## src/rtl/fetch_pkg.sv

```systemverilog
// Shared types and helpers for the fetch sequencer: FSM states, redirect kinds
// and the redirect priority encoder.
package fetch_pkg;

  localparam logic [31:0] RESET_PC_DEFAULT = 32'h0000_3000;

  typedef enum logic [1:0] {
    S_IDLE,
    S_REQ,
    S_HOLD,
    S_DRAIN
  } fetch_state_t;

  typedef enum logic [1:0] {
    RD_NONE,
    RD_BR,
    RD_J,
    RD_JR
  } redir_kind_t;

  // Branch beats jump beats jr when several redirect pulses coincide.
  function automatic redir_kind_t redir_priority(input logic branch,
                                                 input logic jump,
                                                 input logic jr);
    redir_kind_t kind;
    if (branch)    kind = RD_BR;
    else if (jump) kind = RD_J;
    else if (jr)   kind = RD_JR;
    else           kind = RD_NONE;
    return kind;
  endfunction

endpackage

```

## src/rtl/redirect_target_calc.sv

```systemverilog
// Combinational redirect target: priority select, target arithmetic and
// word-alignment check.
module redirect_target_calc
  import fetch_pkg::*;
(
  input  logic        redir_branch,
  input  logic        redir_jump,
  input  logic        redir_jr,
  input  logic [31:0] redir_base_pc,
  input  logic [31:0] redir_imm32,
  input  logic [25:0] redir_index,
  input  logic [31:0] redir_jr_addr,
  output logic        redir_valid,
  output logic [31:0] target,
  output logic        misaligned
);

  redir_kind_t kind;
  logic [31:0] raw_target;

  always_comb begin
    kind       = redir_priority(redir_branch, redir_jump, redir_jr);
    raw_target = '0;
    case (kind)
      RD_BR:   raw_target = redir_base_pc + 32'd4 + {redir_imm32[29:0], 2'b00};
      RD_J:    raw_target = {redir_base_pc[31:28], redir_index, 2'b00};
      RD_JR:   raw_target = redir_jr_addr;
      default: raw_target = '0;
    endcase
    redir_valid = (kind != RD_NONE);
    // A misaligned target is rounded down to the word so fetch can proceed.
    target      = {raw_target[31:2], 2'b00};
    misaligned  = redir_valid && (raw_target[1:0] != 2'b00);
  end

endmodule

```

## src/rtl/fetch_sequencer.sv

```systemverilog
// Multi-cycle fetch controller: owns the PC, issues one imem request at a time
// and hands each instruction to decode, flushing or draining on redirects.
module fetch_sequencer
  import fetch_pkg::*;
#(
  parameter int              PC_W     = 32,
  parameter logic [PC_W-1:0] RESET_PC = RESET_PC_DEFAULT
) (
  input  logic            clk,
  input  logic            reset_n,
  output logic            imem_req,
  output logic [PC_W-1:0] imem_addr,
  input  logic            imem_rvalid,
  input  logic [PC_W-1:0] imem_rdata,
  output logic            out_valid,
  input  logic            out_ready,
  output logic [PC_W-1:0] out_instr,
  output logic [PC_W-1:0] out_pc,
  input  logic            redir_branch,
  input  logic            redir_jump,
  input  logic            redir_jr,
  input  logic [PC_W-1:0] redir_base_pc,
  input  logic [PC_W-1:0] redir_imm32,
  input  logic [25:0]     redir_index,
  input  logic [PC_W-1:0] redir_jr_addr,
  output logic            addr_err,
  output logic [31:0]     delivered_cnt
);

  fetch_state_t    state, state_next;
  logic [PC_W-1:0] pc, pc_next;
  logic [PC_W-1:0] addr_next;
  logic            valid_next;
  logic            capture;
  logic            count;
  logic            redir_valid;
  logic            misaligned;
  logic [PC_W-1:0] target;

  redirect_target_calc u_target (
    .redir_branch  (redir_branch),
    .redir_jump    (redir_jump),
    .redir_jr      (redir_jr),
    .redir_base_pc (redir_base_pc),
    .redir_imm32   (redir_imm32),
    .redir_index   (redir_index),
    .redir_jr_addr (redir_jr_addr),
    .redir_valid   (redir_valid),
    .target        (target),
    .misaligned    (misaligned)
  );

  assign imem_req = (state == S_REQ) || (state == S_DRAIN);

  always_ff @(posedge clk or negedge reset_n) begin
    if (!reset_n) begin
      state         <= S_IDLE;
      pc            <= RESET_PC;
      imem_addr     <= RESET_PC;
      out_valid     <= 1'b0;
      out_instr     <= '0;
      out_pc        <= '0;
      addr_err      <= 1'b0;
      delivered_cnt <= '0;
    end else begin
      state     <= state_next;
      pc        <= pc_next;
      imem_addr <= addr_next;
      out_valid <= valid_next;
      if (capture) begin
        out_instr <= imem_rdata;
        out_pc    <= imem_addr;
      end
      if (misaligned) addr_err <= 1'b1;
      if (count) delivered_cnt <= delivered_cnt + 32'd1;
    end
  end

  // imem_addr only moves on transitions into S_REQ, so it is stable while
  // imem_req is high; a redirect always retargets pc, whatever the state.
  always_comb begin
    state_next = state;
    pc_next    = redir_valid ? target : pc;
    addr_next  = imem_addr;
    valid_next = out_valid;
    capture    = 1'b0;
    count      = 1'b0;
    case (state)
      S_IDLE: begin
        state_next = S_REQ;
        addr_next  = redir_valid ? target : pc;
      end
      S_REQ: begin
        if (redir_valid) begin
          if (imem_rvalid) addr_next  = target;
          else             state_next = S_DRAIN;
        end else if (imem_rvalid) begin
          capture    = 1'b1;
          valid_next = 1'b1;
          pc_next    = imem_addr + 32'd4;
          state_next = S_HOLD;
        end
      end
      S_HOLD: begin
        if (out_ready || redir_valid) begin
          valid_next = 1'b0;
          count      = out_ready;
          state_next = S_REQ;
          addr_next  = redir_valid ? target : pc;
        end
      end
      S_DRAIN: begin
        if (imem_rvalid) begin
          state_next = S_REQ;
          addr_next  = redir_valid ? target : pc;
        end
      end
      default: state_next = S_IDLE;
    endcase
  end

endmodule

```

## config.mk

```make
export PLATFORM = asap7
export DESIGN_NAME = fetch_sequencer
export DESIGN_NICKNAME = d
export VERILOG_FILES = /design/src/rtl/fetch_pkg.sv /design/src/rtl/redirect_target_calc.sv /design/src/rtl/fetch_sequencer.sv
export SDC_FILE = /design/constraint.sdc
export NUM_CORES = 1
export LEC_CHECK = 0
export BUFFER_PORTS_ARGS = -buffer_cell BUFx2_ASAP7_75t_R
export CELL_PAD_IN_SITES_DETAIL_PLACEMENT = 1
export CELL_PAD_IN_SITES_GLOBAL_PLACEMENT = 2
export CORE_MARGIN = 1
export CORE_UTILIZATION = 33
export CORNER = TC
export CTS_BUF_LIST = BUFx4_ASAP7_75t_R BUFx8_ASAP7_75t_R
export DETAILED_ROUTE_END_ITERATION = 7
export PLACE_DENSITY_LB_ADDON = 0.1
export SYNTH_ARGS = -nofsm -noshare
export SYNTH_HDL_FRONTEND = slang
export SYNTH_SLANG_ARGS = --single-unit
export TNS_END_PERCENT = 5
```

## constraint.sdc

```tcl
# times in ps, capacitances in fF
create_clock -name clk -period 447 [get_ports clk]
set_input_delay 0 -clock clk [delete_from_list [all_inputs] [get_ports clk]]
set_output_delay 0 -clock clk [all_outputs]
set_load 3 [all_outputs]
```

; ---- Word-level counts from Yosys, hierarchy flattened
; Index checks and enable logic that the tools add are counted.
[totals]
regBits = 164
in_bits = 161
output_inout_bits = 131
elab_cells = 63
[classes]
add_sub_neg = 4
eq_ne = 13
muxes = 28
n_reduce_logical = 10
[ops]
columns = cell, count
row1 = $mux W32, 8
row2 = $pmux W32 S4, 1
row3 = $pmux W32 S3, 1
row4 = $add A32 B3 Y32 const B, 2
row5 = $add A32 B1 Y32 const B, 1
row6 = $add A32 B32 Y32, 1
row7 = $mux W2, 8
row8 = $reduce_and A4 Y1, 3
row9 = $ne A2 B2 Y1 const B, 5
row10 = $eq A2 B2 Y1 const B, 4
row11 = $mux W1, 8
row12 = $pmux W2 S4, 1
row13 = $ne A3 B3 Y1 const B, 2
row14 = $reduce_bool A2 Y1, 3
row15 = $eq A2 B1 Y1 const B, 2
row16 = $logic_not A2 Y1, 1
row17 = $logic_or A1 B1 Y1, 2
row18 = $pmux W1 S2, 1
row19 = $logic_and A1 B1 Y1, 1

; ---- Longest topological paths before layout
; Gate-level depths: netlist of the first run.
[depth]
word_depth = 9
depth_mapped = 11
ltp_nobuf = 11

; ---- By module
; Synthesis of the first run repeated with hierarchy kept, for this count alone.
[unflattened]
cells_unflattened = 1295
hier_area_um2 = 172.904
[modules_own_cells]
columns = module, instances, cells_per_inst, area_each_um2
row1 = fetch_sequencer, 1, 877, 125.359
row2 = redirect_target_calc, 1, 418, 47.545

; ---- Least setup slack after synthesis of the first run
; No wires, ideal clock.
[synth_timing]
path_type = flip-flop to flip-flop
from = reg imem_addr[6]
to = reg pc[31]
setup_ps = 21.5
arrival_time_ps = 453.5
slack_ps = -28.0
path_stages_with_launch = 10
n_path_buf = 0
path_cell_list = DFFASRHQNx1 OR5x1 OR4x1 OR4x1 OR3x1 OR4x1 OR4x1 OR2x2 XNOR2x1 AO221x1
[synth_via]
elab_chain_len = 4
[synth_rtl]
columns = element, line
row1 = start: declaration, fetch_sequencer.sv:12  ; output logic [PC_W-1:0] imem_addr,
row2 = start signal: assignment, fetch_sequencer.sv:68  ; imem_addr <= addr_next;
row3 = $add A32 B3 Y32, fetch_sequencer.sv:100  ; pc_next = imem_addr + 32'd4;
row4 = $mux W32, fetch_sequencer.sv:97  ; end else if (imem_rvalid) begin
row5 = $mux W32, fetch_sequencer.sv:94  ; if (redir_valid) begin
row6 = $mux W32, fetch_sequencer.sv:88  ; case (state)
row7 = named net pc_next[31], fetch_sequencer.sv:31  ; logic [PC_W-1:0] pc, pc_next;
row8 = end signal: assignment, fetch_sequencer.sv:67  ; pc <= pc_next;
row9 = end: declaration, fetch_sequencer.sv:31
; The timed path passes the listed nets, and every way through them passes these cells.
; A chain may end at the register's enable or synchronous reset.

; ---- Worst setup path after layout of the first run
[layout_timing]
from = reg delivered_cnt[0]
to = reg delivered_cnt[27]
[layout_via]
elab_chain_len = 1
[layout_rtl]
columns = element, line
row1 = start: declaration, fetch_sequencer.sv:27  ; output logic [31:0] delivered_cnt
row2 = start signal: assignment, fetch_sequencer.sv:75  ; if (count) delivered_cnt <= delivered_cnt + 32'd1;
row3 = $add A32 B1 Y32, fetch_sequencer.sv:75
; Every way passes these cells.

==> results of run 1 <==
[worst register-to-register path, stage by stage, from the launching register on]
cell	delay [ps]
DFFASRHQNx1	67
OR3x1	37
OR5x1	57
OR2x2	31
OR5x1	50
OR3x1	43
OR3x1	38
OR2x2	32
OR3x1	33
XNOR2x2	29
[cell usage after synthesis, types with 11 or more instances]
cell type    instances  share of area [%]
DFFASRHQNx1        164                 37
INVx1              157                4.0
AND2x2             105                5.4
XNOR2x2             89                8.4
NAND2x1             75                3.9
OA21x2              71                4.3
AO21x1              69                3.6
BUFx2               61                2.6
OR3x1               60                3.1
XOR2x2              44                4.2
NOR2x1              43                2.2
AND3x1              40                2.1
OA211x2             31                2.1
AOI21x1             29                2.0
OAI21x1             25                1.7
OR2x2               23                1.2
AO221x1             18                1.5
OR4x1               18                1.1
MAJx2               17                1.3
AND4x1              15               0.90
AOI22x1             14                1.2
AO32x1              13               0.89
OA22x2              11               0.95
[logic make-up after synthesis]
group	after synthesis	synth area share [%]
xor+xnor	134	12.7
compound gates	313	21.7
flops	164	36.7
other cells	1	0.0258
fa+ha+maj	18	1.44
simple gates	392	20.9
buf+inv	218	6.67
[area by class of cell]
type / instances / area share [%]
sequential: 164 / 28.5
inverter: 157 / 3.15
tap: 166 / 2.22
multi-input combinational: 857 / 44.1
timing repair buffer: 483 / 16.6
clock buffer: 19 / 1.53
clock inverter: 13 / 0.562
tie: 164 / 3.29
[per-layer routing]
layer / global-route usage [%] / vias to the layer above / wire, um
M7: 0 / - / 0
M6: 0 / 0 / 0
M5: 3.32 / 2 / 224
M4: 3.05 / 209 / 359
M3: 20.1 / 636 / 2430
M2: 22.4 / 7814 / 2050
M1: - / 5248 / -
[how the worst min path moves through the flow]
stage | from | endpoint | slack, ps | depth (start not counted)
after floorplan | reset_n | imem_addr[12] | -27 | 0
after global placement | imem_rdata[21] | out_instr[21] | 40 | 3
after detailed placement | reset_n | state[1] | 35 | 1
after CTS | redir_base_pc[30] | imem_addr[30] | 0.004 | 5
after global routing | redir_index[13] | imem_addr[15] | 2 | 4
final | reset_n | pc[24] | 4 | 5
[metrics by stage]
| stage | util, % | std cells | power [uW] |
|---|---|---|---|
| 2_1_floorplan | - | 1403 | 1000 |
| 3_3_place_gp | 39.7 | 1831 | 1200 |
| 3_5_place_dp | 39.7 | 1831 | 1200 |
| 4_1_cts | 42.9 | 2023 | 1560 |
| 5_1_grt | 42.9 | 2023 | 1610 |
| 6_report | 42.9 | 2023 | 1550 |
[power by group]
group	switching, uW	internal (uW)
clock	179	159
combinational	350	324
sequential	50.5	486
total	579	970
[sequential cells by signal, indices dropped and copies added (netlist names)]
name           flops
addr_err           1
delivered_cnt     32
imem_addr         32
out_instr         32
out_pc            32
out_valid          1
pc                32
state              2
==> summary.md, run 1 <==
| Metric | Value |
|---|---|
| Status | complete, no violations |
| Drt pass-1 iters | 6 |
| Share of cells above drive strength 1 | 49.8% |
| Port Buffers | 289 |
| Rows | 83 |
| Clock sink count | 164 |
| R2R setup slack | ~14 ps |
| WP data required | 497 ps |
| Core area | 507 sq um |
| Area Overhead vs Synth | 28.4% |
| Vias | 13909 |
| Gr ovfl total | 0 |
| Max clock buf depth | 2 |
| WP data arrival | 483 ps |
| Routed len/inst | 2.50 um |
| Post-DP HPWL | around 3.9 mm |
| Critical Path End | delivered_cnt[27] |
| H-tree levels | 4 |
| Sequential share of the synthesized area | 36.7% |
| Multi-input logic area | 96.1 sq um |
| CP top delay family | simple AND/OR/NAND/NOR gates |
| Commonest non-fill, non-tap cell in the layout | BUFx2 |
| Fillers | 3384 |
| Ys Warns | 1 |
| VDD IR max | 0.00299 V |
| Reg2Reg Capture Point | delivered_cnt[27] |
| RSZ-0062 raised after global routing | no |
| Crit path time final | 433 ps |
| Post-Synthesis Cells | 1240 |
| Register area | 62.2 sq um |
| Cell area after layout | 218 sq um |
| # setup viols final | 0 |
| Reg-to-reg critical path startpoint | delivered_cnt[0] |
| Inserted Diodes | 0 |
| Crit-path max cell delay | around 67 ps |
| Slew margin rel. | 11.5% |
| Setup TNS | 0 ps |
| Slew Limit Fails | 0 |
| Buf/Inv on CP | 0 |
| Worst hold slack | 4.42 ps |
| CP startpoint kind | register |
| Cells along the critical path | OR3x1, OR5x1, OR2x2, OR5x1, OR3x1, OR3x1, OR2x2, OR3x1, XNOR2x2 |
| Worst hold path type | in -> async |
| P_leak | around 0.16 uW |
| Initial Utilization | 33.5% |
| Skew-Pair Late Insertion Delay | 67 ps |
| Tot GR Track Use | 10.0% |
| Nets | 2006 |
| Vias in the first global route | 13353 |
| Detailed Route Iter0 Violations | 298 |
| Average size of a mapped cell | 0.137 sq um |
| Vias per std cell | 6.88 |
| Fmax | 2310 MHz |
| Synthesized area | 170 sq um |
| Final Worst Setup Slack | 13.6 ps |
| DIE WIDTH | 24.7 um |
| Share of flip-flops with an asynchronous set or reset | 100% |
| Setup Fix Bufs, Post-CTS | 0 |
| # IOs | 292 |
| Ys flop type | DFFASRHQNx1 |
| Cell variety after synth | 36 |
| Hold Vio Cnt, Final | 0 |
| Pin count of the biggest net entering global routing | 104 |
| Root Buffer | BUFx8 |
| Post-route DRC | 0 |
| GPL Wtd Cong | 0.571 |
| Number of CTS-inserted buffers | 17 |
| Worst Skew | 5.09 ps |
| Placement Setup Slack | 17.8 ps |
| CP Class | reg -> reg |
| TritonCTS clock tree | built |
| Period Utilization, post-route | approximately 97% |
| Reg2Reg Depth | 9 |
| Power per cell area | 7110 mW/mm^2 |
| First-pass GRT wire length | 7.54 mm |
| Least-Margin Pin Slew | 283 ps |
| Worst setup path startpoint | delivered_cnt[0] |
| Clk slew on worst S/H paths | 19 ps |
| Die Height | between 20 and 25 um |
| WL final | 5.06 mm |
| Critical Path Sink Type | register |
| Post-DRT Antenna Nets | 0 |
| Hold_buf cts | 160 |
| Max capacitance violation total | 0 |
| Synthesized flop and latch total | 164 |
| Die area | 609 sq um |
| Worst path most repeated cell | OR3x1 |
| DP Area | 201 sq um |
| Most frequent cells in the layout | BUFx2 (447), DFFASRHQNx1 (164), TIEHIx1 (164), INVx1 (157), AND2x2 (105) |
| Critical path depth | 9 |
| Crit-path max FO | 4 |
| Worst path slowest cell | DFFASRHQNx1 |
Note: power is estimated with default switching activity, not from simulation.
==> inputs of run 2 (changes only) <==
--- a/config.mk
+++ b/config.mk
@@ -14,6 +14,7 @@
 export CTS_BUF_LIST = BUFx4_ASAP7_75t_R BUFx8_ASAP7_75t_R
 export DETAILED_ROUTE_END_ITERATION = 7
 export PLACE_DENSITY_LB_ADDON = 0.1
+export RECOVER_POWER = 25
 export SYNTH_ARGS = -nofsm -noshare
 export SYNTH_HDL_FRONTEND = slang
 export SYNTH_SLANG_ARGS = --single-unit
==> run 2 against run 1 <==
Effect of this change:
- largest cell class unchanged
- the flow now finishes with violations (max-slew violations)
- sequential power barely moved
- combinational power hardly changed
- non-clock buffer count unchanged
- clock-buffer cell count stayed put
- setup slack worse by 1.2 ps
- clock power barely moved
- via count increased by 0.21%
- total power hardly changed
==> summary.md, run 2 (synthesized netlist as in run 1, its figures left out) <==
| Metric | Value |
|---|---|
| Status | finished, violations left |
| Failing checks | max-slew violations |
| First-pass GRT wire length | 7.54 mm (unchanged) |
| Detailed Route Iter0 Violations | 295 (-1.0%) |
| Routed len/inst | 2.50 um (unchanged) |
| Reg-to-reg critical path startpoint | delivered_cnt[0] |
| Critical path depth | 9 (unchanged) |
| Skew-Pair Late Insertion Delay | 67 ps (about the same) |
| Max clock buf depth | 2 (unchanged) |
| Fmax | 2300 MHz (-0.29%) |
| Max capacitance violation total | 0 (unchanged) |
| Root Buffer | BUFx8 |
| Post-DP HPWL | 3.91 mm (unchanged) |
| Placed insts | 1831 (unchanged) |
| Pin count of the biggest net entering global routing | 104 (unchanged) |
| # setup viols final | 0 (unchanged) |
| WL final | 5.06 mm (unchanged) |
| Slew margin rel. | -41.6% (-53 points) |
| Area Overhead vs Synth | 28.3% |
| Crit-path max FO | 4 (unchanged) |
| CP Class | reg -> reg |
| VDD IR max | 0.00300 V (+0.18%) |
| Hold Vio Cnt, Final | 0 (unchanged) |
| Inserted Diodes | 0 (unchanged) |
| GPL Wtd Cong | 0.571 (unchanged) |
| Period Utilization, post-route | 97.2% (+0.28 points) |
| Tot GR Track Use | 10.0% (unchanged) |
| HP Start | redir_base_pc[30] |
| Critical Path Sink Type | register |
| M3 WL | 2.44 mm (+0.33%) |
| Initial Utilization | 33.5% (unchanged) |
| R2R setup slack | 12 ps (about the same) |
| Crit-path max cell delay | 67 ps (about the same) |
| Vias in the first global route | 13353 (unchanged) |
| Routed wl M4 | 361 um (+0.56%) |
| Reg2Reg Depth | 9 (unchanged) |
| RSZ-0062 raised after global routing | no |
| WP data required | 497 ps (about the same) |
| Worst hold slack | 4.70 ps (+0.282 ps) |
| TritonCTS clock tree | built |
| Most frequent cells in the layout | BUFx2 (451), DFFASRHQNx1 (164), TIEHIx1 (164), INVx1 (157), AND2x2 (105) |
| CP startpoint kind | register |
| Crit path time final | 435 ps (+1.24 ps) |
| Port Buffers | 289 (unchanged) |
| Clk slew on worst S/H paths | 19 ps (about the same) |
| Gr ovfl total | 0 (unchanged) |
| Number of CTS-inserted buffers | 17 (unchanged) |
| Drt pass-1 iters | 4 (-2) |
| Vias per std cell | 6.89 (+0.21%) |
| Cells along the critical path | OR3x1, OR5x1, OR2x2, OR5x1, OR3x1, OR3x1, OR2x2, OR3x1, XNOR2x2 |
| Worst setup path startpoint | delivered_cnt[0] |
| DIE WIDTH | 24.7 um (unchanged) |
| Worst path slowest cell | DFFASRHQNx1 |
| Setup Fix Bufs, Post-CTS | 0 (unchanged) |
| P_leak | 0.158 uW (-0.27%) |
| Vias | 13938 (+0.21%) |
| Worst Skew | 5.19 ps (+0.110 ps) |
| Utilization after layout | 42.9% (-0.046 points) |
| M2 wire length | 2.04 mm (-0.29%) |
| Worst path most repeated cell | OR3x1 |
| # IOs | 292 (unchanged) |
| Post-DRT Antenna Nets | 0 (unchanged) |
| Worst hold path type | in -> reg |
| Nets | 2006 (unchanged) |
| Buf/Inv on CP | 0 (unchanged) |
| Core area | 507 sq um (unchanged) |
| Slew Limit Fails | 85 (+85) |
| Post-route DRC | 0 (unchanged) |
| Commonest non-fill, non-tap cell in the layout | BUFx2 |
| Die Height | 24.7 um (unchanged) |
| Die area | 609 sq um (unchanged) |
| Final Non-Filler Cells | 2023 (unchanged) |
| Power per cell area | 7120 mW/mm^2 (about the same) |
| Clock sink count | 164 (unchanged) |
| Hold Path Cell Cnt | 5 |
| Least-Margin Pin Slew | 453 ps (+170 ps) |
| Share of cells above drive strength 1 | 49.8% (unchanged) |
| CP top delay family | simple AND/OR/NAND/NOR gates |
| H-tree levels | 4 (unchanged) |
| WP data arrival | 484 ps (about the same) |
| Rows | 83 (unchanged) |
-- run 2: cell types whose count changed in the layout (fill, tap and decap cells not counted) --
cell and change:
BUFx8 -1, BUFx2 +4, BUFx5 -1, BUFx3 -1
BUFx6f -1
-- run 2: worst paths after layout --
kind / endpoint
min in group asynchronous: pc[12]
max: delivered_cnt[27]
min reg2reg: imem_addr[1]
max reg2reg: delivered_cnt[27]
min: imem_addr[30]
max in group asynchronous: out_pc[18]
-- run 2: what timing repair did --
item / 4_1_cts / 5_1_grt
setup endpoints to repair: 0 / 0
hold endpoints to repair: 150 / 0
hold buffers: 160 / 0
-- run 2: area by class of cell --
type	instances	area [sq um]
clock buffers	19	3.32
clock inverters	13	1.22
fillers	3386	290
inverters	157	6.87
multi-input cells	857	96.1
flip-flops and latches	164	62.2
well taps	166	4.84
tie cells	164	7.17
repair buffers	483	35.9
-- run 2: metrics by stage --
stage               total power (uW)  instance area, sq um  worst slack, ps  TNS [ps]
detailed placement              1200                   201             17.8         0
CTS                             1560                   218             15.1         0
floorplan                       1000                   177            -23.4     -29.2
global placement                1200                   201             25.8         0
finish                          1550                   218             12.4         0
global route                    1610                   218             5.15         0
-- run 2: where the power goes --
group	internal, uW	switching, uW
registers	487	50.5
clock network	159	178
logic	323	350
-- run 2: worst reg2reg max path, stage delays in order (launching register included) --
cell and delay [ps]:
DFFASRHQNx1 67, OR3x1 37, OR5x1 57, OR2x2 31, OR5x1 51, OR3x1 43
OR3x1 38, OR2x2 32, OR3x1 33, XNOR2x2 29
-- run 2: routing by layer --
metal | up-vias | part of all wire (%) | track usage, %
M5 | 2 | 4.4 | 3.32
M7 | - | 0 | 0
M3 | 645 | 48 | 20.1
M1 | 5248 | - | -
M6 | 0 | 0 | 0
M4 | 203 | 7.1 | 3.05
M2 | 7840 | 40 | 22.4
==> inputs of run 3 (changes only) <==
--- a/config.mk
+++ b/config.mk
@@ -13,6 +13,7 @@
 export CORNER = TC
 export CTS_BUF_LIST = BUFx4_ASAP7_75t_R BUFx8_ASAP7_75t_R
 export DETAILED_ROUTE_END_ITERATION = 7
+export GPL_TIMING_DRIVEN = 0
 export PLACE_DENSITY_LB_ADDON = 0.1
 export RECOVER_POWER = 25
 export SYNTH_ARGS = -nofsm -noshare
==> run 3 against run 2 <==
Effect of this change:
- clock-buffer cell count fell by 1
- design area rose by 0.90%
- total power fell by 0.30%
- flip-flop and latch count did not move
- the flow now finishes without violations
- sequential share of layout area fell by 0.25 points
- global-route usage rose by 0.64 points
- largest power group unchanged
==> summary.md, run 3 (synthesized netlist as in run 1, its figures left out) <==
| Metric | Value |
|---|---|
| Status | complete, no violations |
| Hold Vio Cnt, Final | 0 (unchanged) |
| Period Utilization, post-route | 98.1% (+0.92 points) |
| WP data arrival | 487 ps (+3 ps) |
| Pin count of the biggest net entering global routing | 59 (-43%) |
| Most frequent cells in the layout | BUFx2 (500), DFFASRHQNx1 (164), TIEHIx1 (164), INVx1 (156), AND2x2 (105) |
| Fillers | 3466 (+2.4%) |
| # setup viols final | 0 (unchanged) |
| Vias | 14270 (+2.4%) |
| Inserted Diodes | 0 (unchanged) |
| VDD IR max | 0.00327 V (+8.9%) |
| Fmax | 2280 MHz (-0.93%) |
| Gr ovfl total | 0 (unchanged) |
| Slew margin rel. | 4.16% (+46 points) |
| Crit-path max cell delay | 63 ps (-4 ps) |
| M2 wire length | 2.17 mm (+6.5%) |
| Detailed Route Iter0 Violations | 276 (-6.4%) |
| Root Buffer | BUFx8 |
| Cells along the critical path | OR5x1, OR4x1, OR4x1, OR3x1, OR4x2, OR4x1, OR2x2, XNOR2x1, AO221x1 |
| Die area | 609 sq um (unchanged) |
| M3 WL | 2.61 mm (+7.0%) |
| DR top layer | M5 |
| Clock sink count | 164 (unchanged) |
| DIE WIDTH | 24.7 um (unchanged) |
| Tot GR Track Use | 10.7% (+0.64 points) |
| Crit path time final | 439 ps (+4.09 ps) |
| Critical Path Sink Type | register |
| Post-DP HPWL | 4.26 mm (+9.0%) |
| Commonest non-fill, non-tap cell in the layout | BUFx2 |
| Port Buffers | 278 (-3.8%) |
| Drt pass-1 iters | 4 (unchanged) |
| Register area | 62.2 sq um (unchanged) |
| Vias per std cell | 6.95 (+0.84%) |
| RSZ-0062 raised after global routing | yes |
| Initial Utilization | 33.5% (unchanged) |
| Utilization after layout | 43.3% (+0.39 points) |
| Reg2Reg Capture Point | pc[31] |
| Routed wl M4 | 369 um (+2.2%) |
| R2R setup slack | 8 ps (-4 ps) |
| Number of CTS-inserted buffers | 17 (unchanged) |
| CP top delay family | simple AND/OR/NAND/NOR gates |
| Crit-path max FO | 3 (-1) |
| Routed len/inst | 2.62 um (+4.6%) |
| Reg2Reg Depth | 9 (unchanged) |
| Core area | 507 sq um (unchanged) |
| CP Class | reg -> reg |
| Rows | 83 (unchanged) |
| Least-Margin Pin Slew | 307 ps (-147 ps) |
| Setup TNS | 0 ps (unchanged) |
| First-pass GRT wire length | 7.90 mm (+4.7%) |
| Power per cell area | 7030 mW/mm^2 (-1.2%) |
| Max clock buf depth | 2 (unchanged) |
| Buf/Inv on CP | 0 (unchanged) |
| Nets | 2037 (+1.5%) |
| HP Start | redir_index[15] |
| Post-route DRC | 0 (unchanged) |
| Skew-Pair Late Insertion Delay | 70 ps (+3 ps) |
| TritonCTS clock tree | built |
| GPL Wtd Cong | 0.594 (+3.9%) |
| Critical path depth | 9 (unchanged) |
| Vias in the first global route | 13533 (+1.3%) |
| Reg-to-reg critical path startpoint | imem_addr[2] |
| Share of cells above drive strength 1 | 50.7% (+0.98 points) |
| Die Height | 24.7 um (unchanged) |
| Slew Limit Fails | 0 (-100%) |
| Area Overhead vs Synth | 29.4% |
| # IOs | 292 (unchanged) |
| Max capacitance violation total | 0 (unchanged) |
| H-tree levels | 4 (unchanged) |
| Post-DRT Antenna Nets | 0 (unchanged) |
| P_leak | 0.160 uW (+1.2%) |
| WP data required | 495 ps (-2 ps) |
| Worst path slowest cell | DFFASRHQNx1 |
| Clk slew on worst S/H paths | 19 ps (about the same) |
| Worst Skew | 7.43 ps (+2.23 ps) |
| Multi-input logic area | 96.1 sq um (about the same) |
| WL final | 5.37 mm (+6.2%) |
| CP startpoint kind | register |
| Hold Path Cell Cnt | 5 (unchanged) |
| Worst min-delay path endpoint | pc[17] |
| Worst path most repeated cell | OR4x1 |
| Worst hold path type | in -> reg |
==> run 3: area by class of cell <==
type,count,area share (%)
plain buffers,61,2.03
clock buffers,18,1.43
clock inverters,14,0.671
inverters,157,3.14
multi-input cells,857,43.8
flip-flops and latches,164,28.3
well taps,166,2.21
tie cells,164,3.27
repair buffers,453,15.1
==> run 3: per-stage QoR <==
| stage | instance area (sq um) | total power, uW | setup slack, ps | instances | hold slack (ps) |
|---|---|---|---|---|---|
| 2_1_floorplan | 177 | 1000 | -23.4 | 1403 | -26.7 |
| 3_3_place_gp | 202 | 1190 | -66.9 | 1847 | 39.8 |
| 3_5_place_dp | 203 | 1200 | -70.9 | 1850 | 13.6 |
| 4_1_cts | 220 | 1560 | -0.565 | 2051 | 0.347 |
| 5_1_grt | 219 | 1600 | -1.49 | 2054 | 1.95 |
| 6_report | 219 | 1540 | 8.30 | 2054 | 6.16 |
==> run 3: worst max path at each step <==
| stage | from | to |
|---|---|---|
| after detailed placement | imem_addr[2] | pc[31] |
| final | imem_addr[2] | pc[31] |
| after global routing | delivered_cnt[1] | delivered_cnt[27] |
| after floorplan | imem_addr[2] | pc[31] |
| after CTS | state[0] | delivered_cnt[16] |
| after global placement | imem_addr[2] | pc[31] |
==> run 3: per-layer routing <==
layer | GRT usage, % | vias to the layer above
M1 | - | 5311
M2 | 24.3 | 8050
M3 | 21.4 | 713
M4 | 2.85 | 196
M5 | 3.57 | 0
M6 | 0 | 0
M7 | 0.0458 | -
==> run 3: what timing repair did <==
item                                   4_1_cts  5_1_grt
setup endpoints to repair                    9        6
endpoints found under the hold margin      172        1
setup buffers                               11        2
hold buffers                               158        1
pin swaps                                   10        3
gates resized for setup                      3        0
==> run 3: where the power goes <==
group | switching, uW | internal [uW]
registers | 50.6 | 487
logic | 353 | 322
clock network | 180 | 152
total | 583 | 960
==> run 3: tightest hold or removal path, delay by kind of cell <==
family / cells / cell delay (ps)
AO/OA/AOI/OAI: 3 / 51
buffers and inverters: 2 / 36
